==> src/rtl/shift_pkg.sv <==
// Shared types for the multi-cycle shifter.
// Rotate support is built only with SHIFT_UNIT_ROR_EN.
package shift_pkg;

  localparam logic [1:0] OPC_LSL = 2'd0;
  localparam logic [1:0] OPC_LSR = 2'd1;
  localparam logic [1:0] OPC_ASR = 2'd2;
  localparam logic [1:0] OPC_ROR = 2'd3;

  typedef enum logic [1:0] {
    LSL = OPC_LSL,
    LSR = OPC_LSR,
    ASR = OPC_ASR,
    ROR = OPC_ROR
  } shift_op_e;

  typedef enum logic [1:0] {
    IDLE = 2'd0,
    BUSY = 2'd1,
    DONE = 2'd2
  } shift_state_e;

endpackage

==> src/rtl/shift_step.sv <==
// One combinational shift slice of 0..STEP bit positions.
// The ROR path exists only with SHIFT_UNIT_ROR_EN.
module shift_step
  import shift_pkg::*;
#(
  parameter int WIDTH = 64,
  parameter int STEP  = 4,
  parameter int AW    = $clog2(STEP) + 1
) (
  input  shift_op_e          op,
  input  logic               fill,
  input  logic [AW-1:0]      amt,
  input  logic [WIDTH-1:0]   din,
  output logic [WIDTH-1:0]   dout
);

  logic [WIDTH-1:0] ones;
  assign ones = '1;

  always_comb begin
    dout = din;
    unique case (op)
      LSL: dout = din << amt;
      LSR: dout = din >> amt;
      ASR: dout = (din >> amt)
                | (~(ones >> amt) & {WIDTH{fill}});
`ifdef SHIFT_UNIT_ROR_EN
      ROR: dout = (din >> amt)
                | (din << (WIDTH - int'(amt)));
`endif
      default: dout = din;
    endcase
  end

endmodule

==> src/rtl/shift_unit.sv <==
// Iterative shifter: STEP bits per cycle, valid/ready on both sides.
// SHIFT_UNIT_ROR_EN enables op 3 (rotate right); otherwise it errors.
module shift_unit
  import shift_pkg::*;
#(
  parameter int WIDTH   = 64,
  parameter int STEP    = 4,
  parameter int SHAMT_W = $clog2(WIDTH)
) (
  input  logic               clk,
  input  logic               reset,
  input  logic               in_valid,
  output logic               in_ready,
  input  logic [1:0]         op,
  input  logic [SHAMT_W-1:0] shamt,
  input  logic [WIDTH-1:0]   in_data,
  output logic               out_valid,
  input  logic               out_ready,
  output logic [WIDTH-1:0]   out_data,
  output logic               out_err
);

  localparam int AW = $clog2(STEP) + 1;

  shift_state_e       state_q, state_d;
  shift_op_e          op_q, op_d;
  logic [WIDTH-1:0]   work_q, work_d;
  logic [SHAMT_W-1:0] rem_q, rem_d;
  logic               fill_q, fill_d;
  logic               err_q, err_d;
  logic [AW-1:0]      amt;
  logic [WIDTH-1:0]   step_out;

  always_comb begin
    amt = AW'(rem_q);
    if ({1'b0, rem_q} > (SHAMT_W+1)'(STEP))
      amt = AW'(STEP);
  end

  shift_step #(
    .WIDTH (WIDTH),
    .STEP  (STEP),
    .AW    (AW)
  ) u_step (
    .op   (op_q),
    .fill (fill_q),
    .amt  (amt),
    .din  (work_q),
    .dout (step_out)
  );

  always_ff @(posedge clk or negedge reset) begin
    if (!reset) begin
      state_q <= IDLE;
      op_q    <= LSL;
      work_q  <= '0;
      rem_q   <= '0;
      fill_q  <= 1'b0;
      err_q   <= 1'b0;
    end else begin
      state_q <= state_d;
      op_q    <= op_d;
      work_q  <= work_d;
      rem_q   <= rem_d;
      fill_q  <= fill_d;
      err_q   <= err_d;
    end
  end

  always_comb begin
    state_d = state_q;
    op_d    = op_q;
    work_d  = work_q;
    rem_d   = rem_q;
    fill_d  = fill_q;
    err_d   = err_q;
    unique case (state_q)
      IDLE: begin
        if (in_valid) begin
          op_d   = shift_op_e'(op);
          work_d = in_data;
          fill_d = in_data[WIDTH-1];
          rem_d  = shamt;
          err_d  = 1'b0;
`ifndef SHIFT_UNIT_ROR_EN
          // Unsupported rotate completes at once, operand untouched
          if (op == OPC_ROR) begin
            rem_d = '0;
            err_d = 1'b1;
          end
`endif
          state_d = (rem_d == '0) ? DONE : BUSY;
        end
      end
      BUSY: begin
        work_d = step_out;
        rem_d  = rem_q - SHAMT_W'(amt);
        if (rem_d == '0)
          state_d = DONE;
      end
      DONE: begin
        if (out_ready)
          state_d = IDLE;
      end
      default: state_d = IDLE;
    endcase
  end

  assign in_ready  = (state_q == IDLE) & reset;
  assign out_valid = (state_q == DONE);
  assign out_data  = out_valid ? work_q : '0;
  assign out_err   = out_valid & err_q;

endmodule
==> config.mk <==
export PLATFORM = ihp-sg13g2
export DESIGN_NAME = shift_unit
export DESIGN_NICKNAME = d
export VERILOG_FILES = /design/src/rtl/shift_pkg.sv /design/src/rtl/shift_step.sv /design/src/rtl/shift_unit.sv
export SDC_FILE = /design/constraint.sdc
export NUM_CORES = 1
export LEC_CHECK = 0
export BUFFER_PORTS_ARGS = -buffer_cell sg13g2_buf_2
export CAP_MARGIN = 20
export CORE_MARGIN = 25
export CORE_UTILIZATION = 37
export DETAILED_ROUTE_END_ITERATION = 16
export PLACE_DENSITY = 0.68
export SYNTH_ARGS = -nofsm -noshare
export SYNTH_HDL_FRONTEND = slang
export SYNTH_SLANG_ARGS = --single-unit
==> constraint.sdc <==
create_clock -name clk -period 1.3 [get_ports clk]
set_input_delay 0.325 -clock clk [delete_from_list [all_inputs] [get_ports clk]]
set_output_delay 0.325 -clock clk [all_outputs]
set_load 0.005 [all_outputs]
======== Yosys cells after proc, flatten, opt, wreduce, memory -nomap -nowiden ========
Cells that the tools add are included.
storage, ports and cells
  bits of input ports ..................... 76
  bits in registers ....................... 76
  output and inout bits ................... 67
  logic and storage cells ................. 50
cells by class
  shift operators ......................... 3
  equality and inequality tests ........... 9
  reduce and logical (&&, ||, !) cells .... 9
  multiplexer cells ....................... 16
  $add $sub $neg .......................... 1
  bitwise operators ....................... 5
  order comparisons ....................... 1
operators with widths
  cell                                                                              number
  64-bit case mux with 3 select lines                                               1
  64-bit two-way mux                                                                2
  64-bit case mux with 2 select lines                                               1
  64-bit bitwise AND                                                                1
  64-bit NOT                                                                        1
  64-bit bitwise OR                                                                 1
  64-bit by 3-bit << shifter with 64-bit output                                     1
  64-bit by 3-bit right shift with 64-bit output                                    1
  64-bit by 3-bit right shift with 64-bit output (first input constant)             1
  6-bit two-way mux                                                                 4
  6-bit zero test                                                                   2
  6-bit case mux with 2 select lines                                                1
  2-bit two-way mux                                                                 4
  2-bit == test (second input constant)                                             3
  6-bit by 3-bit greater-than comparator with 1-bit output (second input constant)  1
  2-bit case mux with 3 select lines                                                1
  3-bit AND reduction                                                               2
  6-bit by 3-bit subtractor with 6-bit output                                       1
  2-bit by 1-bit == test with 1-bit output (second input constant)                  2
  2-bit zero test                                                                   2
  2-bit inequality test (second input constant)                                     2
  4-bit by 1-bit inequality test with 1-bit output (second input constant)          1
  2-bit AND reduction                                                               2
  3-bit two-way mux                                                                 1
  4 further kinds                                                                   5

======== Longest topological paths before layout ========
Gate-level depths: netlist (run 1).
  depth after elaboration ................. 8
  depth in mapped cells ................... 9

======== Cells and area by module ========
From an unflattened synthesis (run 1), not the netlist that was laid out.
unflattened totals
  cells, all modules ...................... 1,027
  area, all modules ....................... 18,348.6 µm²
modules (own cells, without submodules)
  module      instances  area an instance (µm²)  seq. area each (µm²)  cells each
  shift_step  1          10,657.4                0.0                   669
  shift_unit  1          7,691.2                 3,723.1               358

======== Least setup slack after synthesis (run 1) ========
OpenSTA, ideal clock, no wires.
  path kind ............................... reg2reg
  start point ............................. reg rem_q[4]
  end point ............................... reg work_q[59]
  path slack .............................. -0.006 ns
  cell stages (with the launch flop) ...... 10
  arrival ................................. 1.176 ns
  period minus slack after synthesis ...... 1.306 ns
  cell sequence ........................... dfrbpq_1 > buf_8 > or4_1 > buf_4 > nor2_1 > buf_2 > buf_8 > mux2_1 > a221oi_1 > a22oi_1
between the ends
  cells in the longest elaborated chain, start to end .. 8
ends and longest elaborated chain
  what                                                        RTL line          text
  start: declaration                                          shift_unit.sv:28  logic [SHAMT_W-1:0] rem_q, rem_d;
  start signal: assignment                                    shift_unit.sv:64  rem_q <= rem_d;
  6-bit by 3-bit greater-than comparator with 1-bit output *  shift_unit.sv:36  if ({1'b0, rem_q} > (SHAMT_W+1)'(STEP))
  3-bit two-way mux *                                         shift_unit.sv:36
  64-bit by 3-bit right shift with 64-bit output              shift_step.sv:26  | (~(ones >> amt) & {WIDTH{fill}});
  64-bit NOT                                                  shift_step.sv:26
  64-bit bitwise AND                                          shift_step.sv:26
  64-bit bitwise OR                                           shift_step.sv:26
  64-bit case mux with 3 select lines *                       shift_step.sv:22  unique case (op)
  64-bit case mux with 2 select lines *                       shift_unit.sv:77  unique case (state_q)
  end signal: assignment                                      shift_unit.sv:63  work_q <= work_d;
  end: declaration                                            shift_unit.sv:27  logic [WIDTH-1:0] work_q, work_d;
Mark *: on every way between the ends. The rest lies on a longest branch, timed or not.
A chain may end at the register's enable or synchronous reset.

======== Final worst setup path (run 1) ========
  start point ............................. reg rem_q[4]
  end point ............................... reg work_q[44]
Same word-level chain as after synthesis.

==> results.toml, run 1 <==
[place]
place_congestion = 0.5349
detailed_place_hpwl_mm = 42.89
numPortBuffers = 142
post-place-ws_ns = -0.1773

[synth]
yosys_warnings = 1
synth_top_area_share_pct = 22.86
synthXorXnorAreaFrac_pct = 0.1782
ys_ff_latch = 76
syn-num-nets = 1367
yosysUniqueCellTypes = 32
synth_compound_area_share_pct = 29.27
synth_comb_area_leader = "compound AO/OA/AOI/OAI gates"
syn_area_per_cell_um2 = 12.62
synthFlopType = "dfrbpq_1"
synth_common_cells = "o21ai_1 (186), buf_1 (126), a21oi_1 (123), nand2_1 (108), mux2_1 (90)"
yosysSeqAreaShare_pct = 22.86
synthSimpleGateAreaFrac_pct = 21.50
netlist_area_um2 = 16290
yosys-mux-area-fraction_pct = 14.70
syn-instance-count = 1291
yosysMostFrequentCell = "o21ai_1"
synth_top_area_cell = "dfrbpq_1"
synth_area_leaders = "dfrbpq_1 (23%), o21ai_1 (10%), mux2_1 (10%), a21oi_1 (6.9%), a221oi_1 (6.2%)"

[sta]
tightest_slew_ns = 0.2614
fin_ws_ns = -0.1107
fin_hold_ws_ns = 0.1717
drv_slew = 0
drv_fanout = 1
slew_headroom_pct = 89.58
fmax_mhz = 708.8
finalSetupViolCount = 101
post-route-period-util_pct = 108.5
clock_skew_ns = 0.007456
rsz0062_at_grt = "true"
hold_viol_final = 0
setup_tns_ns = -4.650
period_needed_ns = 1.411

[critical_path]
slowest_delay_ns = 0.21
worstReg2RegStart = "rem_q[4]"
cp_top_family = "buffers and inverters"
end_kind = "flip-flop"
r2r-end = "work_q[44]"
reg2regPathDepth = 9
crit_chain = "buf_2 -> nor4_2 -> buf_8 -> nand2_2 -> buf_8 -> buf_8 -> mux2_1 -> a221oi_1 -> a221oi_1"
worstPathArrival_ns = 1.58
crit_type = "reg -> reg"
crit_path_frequent_cell = "buf_8"
ff2ff_setup_slack_ns = -0.11
start_kind = "flip-flop"
critPathMaxFanout = 8
crit_path_top_delay_cell = "nor4_2"
worstPathRequired_ns = 1.47
crit_buf_inv = 4

[detailed_routing]
wl_per_cell_um = 33.30
wl_metal2_mm = 25.29
viasPerCell = 7.004
vias = 11540
routed_wl_mm = 54.84
metal4WireLength_mm = 4.128
drtAntennaViolNets = 0
drt_iter0_markers = 903
route.detailed.drc = 0
wl_metal3_mm = 25.32
drt_pass1_iterations = 5

[clocking]
cts_buffers = 17
cts-htree-levels = 4
path_clk_slew_ns = 0.03
cts_buffer_depth = 2
clock-sinks = 76
cts-root-buf = "buf_8"
cts_tree = "done"
clk_latency_ns = 0.31

[global_route]
metal2_usage_pct = 24.65
antenna_found_initial = 0
grt-busiest-layer = "Metal2"
grt_pass1_vias = 11260
grt_remaining_overflow = 0
use_metal4_pct = 0.3532
track_usage_pct = 10.35
grt_pass1_wl_mm = 81.94
grt_max_degree = 17
use_metal3_pct = 17.14

[floorplanning]
start_util_pct = 37.44
die-area_um2 = 67510
ioPinCount = 143
die_width_um = 259.8
fp-row-count = 55
die_h_um = 259.8
core_area_um2 = 43510
nWellTaps = 0

[outcome]
status = "finished with violations"
violations = "fanout limit, setup timing"

[pwr]
switching_share_pct = 43.10
p_total_w = 0.02775
seqPwrFrac_pct = 22.2
leakagePower_nw = 1516
power_density_nw_per_um2 = 1272
p_int_w = 0.01579
p_switching_w = 0.01196
combPwrFrac_pct = 68.0
peakVddDrop_mv = 23.58
power.share.clock_pct = 9.8

[final_layout]
final_util_pct = 50.17
area_growth_pct = 33.99
n_antenna_cell = 0
nNetsFinal = 1721
drive_gt1_share_pct = 24.83

[min_path]
holdPathEnd = "state_q[1]"
holdPathStages = 2
hold_class = "in -> reg"
holdCritStartpoint = "out_ready"

[flow_run]
drv_cap = 0
==> cell type report <==
type,instances,area [um2]
Fill cell,2602,21680
Multi-Input combinational cell,987,10930
Timing Repair Buffer,532,6225
Sequential cell,76,3729
Clock buffer,17,749.3
Inverter,31,174.2
Clock inverter,4,21.77
==> metrics by stage <==
| stage | instances | area, um2 |
|---|---|---|
| after floorplan | 1291 | 16300 |
| after global placement | 1597 | 19640 |
| after detailed placement | 1598 | 19640 |
| after CTS | 1637 | 21060 |
| after global routing | 1647 | 21830 |
| final | 1647 | 21830 |
==> placed cells by master (no fill, tap or decap), types with 2 or more instances in the layout <==
master    instances
buf_2           208
buf_1           201
o21ai_1         186
a21oi_1         113
nand2_1         105
mux2_1           90
nand3_1          76
buf_8            74
dfrbpq_1         73
a221oi_1         70
and2_1           63
a22oi_1          57
buf_4            36
inv_1            34
nor2b_1          32
nor2_2           31
nor3_1           30
buf_16           30
nor2_1           28
a21o_1           26
mux4_1           20
nand2b_1         16
a21oi_2          10
nor3_2            6
or2_1             6
nand2_2           6
nand4_1           3
dfrbpq_2          3
nor4_2            2
and3_1            2
nor4_1            2
==> worst max-delay path by stage <==
stage                         from          to  depth (start not counted)
after global placement    rem_q[4]  work_q[47]                          9
final                     rem_q[4]  work_q[44]                          9
after floorplan           rem_q[4]  work_q[59]                          9
after global routing      rem_q[4]  work_q[13]                         10
after detailed placement  rem_q[4]  work_q[47]                          9
after CTS                 rem_q[5]  work_q[52]                          8
==> layer usage <==
layer,vias up,part of all wire [%]
Metal2,5362,46
Metal3,703,46
Metal5,-,0.19
Metal1,5452,-
Metal4,19,7.5
==> sequential cells by signal (all words and copies together), names as in the netlist <==
name and count:
rem_q 6, fill_q 1, state_q 2, err_q 1, work_q 64, op_q 2
==> cells by family (layout without fill, tap and decap cells) <==
group / after synthesis / count (layout)
multiplexers: 110 / 110
XOR/XNOR: 2 / 2
AND/OR/NAND/NOR: 413 / 413
AO/OA/AOI/OAI: 462 / 462
buffers and inverters: 228 / 584
flip-flops: 76 / 76
==> power by group through the flow <==
stage | clock [W] | combinational [W] | sequential (W)
finish | 0.00272 | 0.0189 | 0.00617
global placement | 0 | 0.0165 | 0.00611
CTS | 0.00273 | 0.0175 | 0.00612
global route | 0.00285 | 0.0202 | 0.00630
detailed placement | 0 | 0.0167 | 0.00614
floorplan | 0 | 0.0111 | 0.00502
==> what timing repair did <==
item                       CTS  global route
setup endpoints to repair  129           134
hold buffers                 0             0
setup buffers               18            13
resized for setup           75            95
pin swaps                   48            42
Note: power is estimated with default switching activity, not from simulation.
==> run 2, diff against run 1 <==
BUFFER_PORTS_ARGS = -buffer_cell sg13g2_buf_4   (was -buffer_cell sg13g2_buf_2)
REMOVE_ABC_BUFFERS = 1   (was not set)
==> run 2 against run 1 <==
The run still ends with fanout limit, setup timing unresolved. Register-to-register slack lost 0.02 ns. Clock skew grew 0.0033 ns. Final cell count grew 3.9%. Power grew 7.2%. Highest routed layer unchanged. Flip-flop and latch count is the same. Critical path type unchanged.
==> results.toml, run 2 (synthesized netlist as in run 1, its figures left out) <==
[floorplanning]
die_h_um = 259.8
core_area_um2 = 43510
die_width_um = 259.8
nWellTaps = 0
die-area_um2 = 67510
start_util_pct = 37.44
fp-row-count = 55
ioPinCount = 143

[critical_path]
crit_chain = "nor4_2 -> buf_2 -> buf_8 -> nand2_2 -> buf_8 -> mux2_1 -> a221oi_1 -> a22oi_1"
crit_buf_inv = 3
slowest_delay_ns = 0.25
crit_path_top_delay_cell = "a221oi_1"
start_kind = "flip-flop"
crit_type = "reg -> reg"
worstPathRequired_ns = 1.47
worstPathArrival_ns = 1.60
crit_path_frequent_cell = "buf_8"
end_kind = "flip-flop"
critPathMaxFanout = 7
cp_top_family = "compound AO/OA/AOI/OAI gates"

[place]
numPortBuffers = 142
detailed_place_hpwl_mm = 43.38
post-place-ws_ns = -0.1924
place_congestion = 0.5528

[clocking]
path_clk_slew_ns = 0.03
clk_latency_ns = 0.31
clock-sinks = 76
cts-root-buf = "buf_8"
cts_buffers = 17
cts_buffer_depth = 2
ctsHoldBuffers = 0
cts_tree = "done"
cts-htree-levels = 4

[final_layout]
area_growth_pct = 46.38
largest_registers = "work_q: 64 flops, rem_q: 6 flops"
final_common_cell = "buf_1"
largest_reg_flops = 64
n_antenna_cell = 0
final_cell_mix = "buf_1 (223), o21ai_1 (186), buf_4 (159), a21oi_1 (113), buf_8 (110)"
drive_gt1_share_pct = 27.53
nNetsFinal = 1785
regMostFlops = "work_q"

[detailed_routing]
route.detailed.drc = 0
drt_iter0_markers = 999
vias = 11910
wl_per_cell_um = 32.99
viasPerCell = 6.962
drtAntennaViolNets = 0
routed_wl_mm = 56.45
drt_pass1_iterations = 5

[pwr]
p_total_w = 0.02975
power_density_nw_per_um2 = 1248
peakVddDrop_mv = 59.24
leakagePower_nw = 1457

[outcome]
status = "finished with violations"
violations = "fanout limit, setup timing"

[sta]
drv_fanout = 1
setup_tns_ns = -5.457
fin_ws_ns = -0.1332
fmax_mhz = 697.7
slew_headroom_pct = 89.16
post-route-period-util_pct = 110.2
period_needed_ns = 1.433
tightest_slew_ns = 0.2718
rsz0062_at_grt = "true"
hold_viol_final = 0
drv_slew = 0
finalSetupViolCount = 113
clock_skew_ns = 0.01080

[global_route]
grt_max_degree = 17
antenna_found_initial = 0
grt_remaining_overflow = 0
grt_pass1_wl_mm = 83.45
track_usage_pct = 10.49
grt_pass1_vias = 11580

[flow_run]
drv_cap = 0

[min_path]
hold_class = "in -> reg"
==> run 2: changes by cell type in the layout (fill, tap and decap cells not counted), sizes merged <==
cell	change
buf	+64
==> run 2: cell type report <==
cell class / instances / area [um2]
multi-input combinational: 987 / 10980
sequential: 76 / 3743
inverter: 31 / 174.2
clock inverter: 4 / 21.77
fill: 2413 / 19660
timing repair buffer: 596 / 8176
clock buffer: 17 / 749.3
==> run 2: metrics by stage <==
| step | area (um2) | cells | utilization [%] | hold WS [ns] |
|---|---|---|---|---|
| detailed placement | 20550 | 1634 | 47.24 | 0.3065 |
| CTS | 22220 | 1681 | 51.08 | 0.1596 |
| finish | 23840 | 1711 | 54.80 | 0.1760 |
| global placement | 20530 | 1631 | 47.19 | 0.3007 |
| floorplan | 14590 | 1094 | - | 0.2794 |
| global route | 23840 | 1711 | 54.80 | 0.1471 |
==> run 2: timing repair <==
item / CTS / global route
cloned: 0 / 0
pin swaps: 40 / 94
setup buffers: 26 / 35
hold endpoints to repair: 0 / 0
setup endpoints to repair: 127 / 134
resized for setup: 91 / 197
==> run 2: layer usage <==
metal	wire, um	global-route usage, %
Metal5	141	0.04040
Metal2	26080	24.83
Metal3	25640	17.43
Metal4	4589	0.4037
==> run 2: tightest hold or removal path: stages <==
cell and delay [ns]:
buf_4 0.06, nand3_1 0.03, nand2_1 0.04
==> run 2: power by group <==
part / internal (W) / switching [W]
registers: 0.00490 / 0.00132
clock network: 0.00185 / 0.000900
logic: 0.0106 / 0.0101
==> run 2: final timing paths <==
| path | start | end | slack (ns) | depth (start not counted) |
|---|---|---|---|---|
| min in group asynchronous | reset | work_q[59] | 0.34 | 2 |
| max reg2reg | rem_q[3] | work_q[13] | -0.13 | 8 |
| min | in_data[0] | work_q[0] | 0.18 | 3 |
| max in group asynchronous | reset | work_q[37] | 0.54 | 3 |
| max | rem_q[3] | work_q[13] | -0.13 | 8 |
| min reg2reg | work_q[28] | work_q[28] | 0.32 | 2 |
==> run 3, diff against run 2 <==
CORE_UTILIZATION = 51   (was 37)
PLACE_DENSITY = 0.83   (was 0.68)
clock period = 1.56 ns   (was 1.3 ns; I/O delays follow)
==> run 3 against run 2 <==
Highest routed layer unchanged. Power is 30% lower. Utilization rose by 11 points. Register-to-register slack improved by 0.16 ns. The run ends with fanout limit unresolved. Setup slack better by 0.16 ns. Via count decreased by 3.7%.
==> results.toml, run 3 (synthesized netlist as in run 1, its figures left out) <==
[sta]
drv_fanout = 1
drv_slew = 0
slew_headroom_pct = 87.37
clock_skew_ns = 0.005283
post-route-period-util_pct = 98.51
finalSetupViolCount = 0
period_needed_ns = 1.537
tightest_slew_ns = 0.3168
hold_viol_final = 0
fmax_mhz = 650.7
rsz0062_at_grt = "true"
fin_ws_ns = 0.02324

[detailed_routing]
drt_iter0_markers = 960
viasPerCell = 7.310
metal4WireLength_mm = 4.820
drt_pass1_iterations = 5
wl_metal3_mm = 23.00
route.detailed.drc = 0
wl_per_cell_um = 32.19
routed_wl_mm = 50.53
wl_metal2_mm = 22.50
drtAntennaViolNets = 0
vias = 11480

[final_layout]
nNetsFinal = 1644
area_growth_pct = 24.14
n_antenna_cell = 0
seq_area_um2 = 3727
final_common_cell = "buf_1"
finalInstanceArea_um2 = 20220
multi_input_area_um2 = 10720
regMostFlops = "work_q"
final_cell_mix = "buf_1 (237), o21ai_1 (186), buf_4 (162), a21oi_1 (123), nand2_1 (106)"
largest_reg_flops = 64
fillCellCount = 1614
drive_gt1_share_pct = 15.92
largest_registers = "work_q: 64 flops, rem_q: 6 flops"

[pwr]
power_density_nw_per_um2 = 1025
seqPwrFrac_pct = 24.4
leakagePower_nw = 818.0
peakVddDrop_mv = 47.36
p_int_w = 0.01142
p_switching_w = 0.009295
switching_share_pct = 44.86
combPwrFrac_pct = 64.7
power.share.clock_pct = 10.9

[critical_path]
worstPathRequired_ns = 1.74
reg2regPathDepth = 8
ff2ff_setup_slack_ns = 0.02
worstPathArrival_ns = 1.71
crit_type = "reg -> reg"
worstReg2RegStart = "rem_q[5]"
start_kind = "flip-flop"
r2r-end = "work_q[33]"
end_kind = "flip-flop"
critPathMaxFanout = 8

[outcome]
violations = "fanout limit"
status = "finished with violations"

[floorplanning]
fp-row-count = 46
die-area_um2 = 52310
core_area_um2 = 30960
ioPinCount = 143
start_util_pct = 52.61
die_width_um = 228.7
nWellTaps = 0
die_h_um = 228.7

[place]
detailed_place_hpwl_mm = 39.68
place_congestion = 0.5610
post-place-ws_ns = 0.006522
numPortBuffers = 142
postPlaceCellArea_um2 = 19120

[clocking]
cts_tree = "done"
path_clk_slew_ns = 0.03
cts_buffer_depth = 2
clock-sinks = 76
cts-htree-levels = 4
cts_buffers = 17
ctsHoldBuffers = 0
cts-root-buf = "buf_8"
clk_latency_ns = 0.31

[global_route]
antenna_found_initial = 0
track_usage_pct = 12.49
grt_pass1_wl_mm = 75.98
grt_max_degree = 17
grt_pass1_vias = 10750
grt_remaining_overflow = 0

[min_path]
holdPathEnd = "state_q[1]"
hold_class = "in -> reg"
holdCritStartpoint = "out_ready"
holdPathStages = 2

[flow_run]
drv_cap = 0
## run 3: changes by cell type in the layout (fill, tap and decap cells not counted), sizes merged
cell,delta
buf,-141
## run 3: layout make-up
type / count / area share, %
inverters: 31 / 0.8614
multi-input cells: 987 / 53.03
clock buffers: 17 / 3.706
repair buffers: 455 / 23.87
clock inverters: 4 / 0.1077
flip-flops and latches: 76 / 18.43
## run 3: power by group through the flow
stage	Clock (W)	Sequential, W	Combinational (W)
floorplan	0	0.00528	0.00741
global placement	0	0.00501	0.0123
detailed placement	0	0.00505	0.0126
CTS	0.00226	0.00502	0.0128
global route	0.00234	0.00515	0.0143
finish	0.00226	0.00505	0.0134
## run 3: worst max path at each step
stage	from	to	slack, ns	cells past startpoint
after CTS	state_q[0]	out_data[45]	0.002	5
after floorplan	rem_q[0]	work_q[28]	-3.39	5
after detailed placement	rem_q[5]	work_q[14]	0.007	8
after global placement	rem_q[4]	work_q[42]	0.09	9
after global routing	state_q[0]	out_data[25]	-0.01	7
final	rem_q[5]	work_q[33]	0.02	8
## run 3: worst max-delay path: stages (launching register included)
cell      delay, ns
dfrbpq_1       0.24
or4_1          0.32
buf_2          0.15
buf_2          0.14
buf_1          0.13
o21ai_1        0.11
a21oi_1        0.10
o21ai_1        0.14
a22oi_1        0.09
## run 3: through the flow
step	instances	utilization [%]	hold slack, ns	total power [W]	TNS, ns
after global placement	1533	61.74	0.2840	0.01728	0
final	1570	65.31	0.2453	0.02072	0
after floorplan	1094	-	0.2794	0.01269	-193.09
after global routing	1570	65.31	0.2193	0.02182	-0.05129
after detailed placement	1534	61.76	0.2850	0.01761	0
after CTS	1559	64.53	0.2208	0.02006	0
## run 3: repair_timing
| action | 4_1_cts | 5_1_grt |
|---|---|---|
| gates resized for setup | 12 | 29 |
| pin swaps | 1 | 7 |
| setup buffers | 6 | 12 |
| setup endpoints to repair | 56 | 102 |
## run 3: routing by layer
metal,GRT usage [%],up-vias,share of wire (%)
Metal5,0,-,0.41
Metal4,0.5396,35,9.5
Metal3,20.31,840,46
Metal2,30.20,5316,45
Metal1,-,5285,-
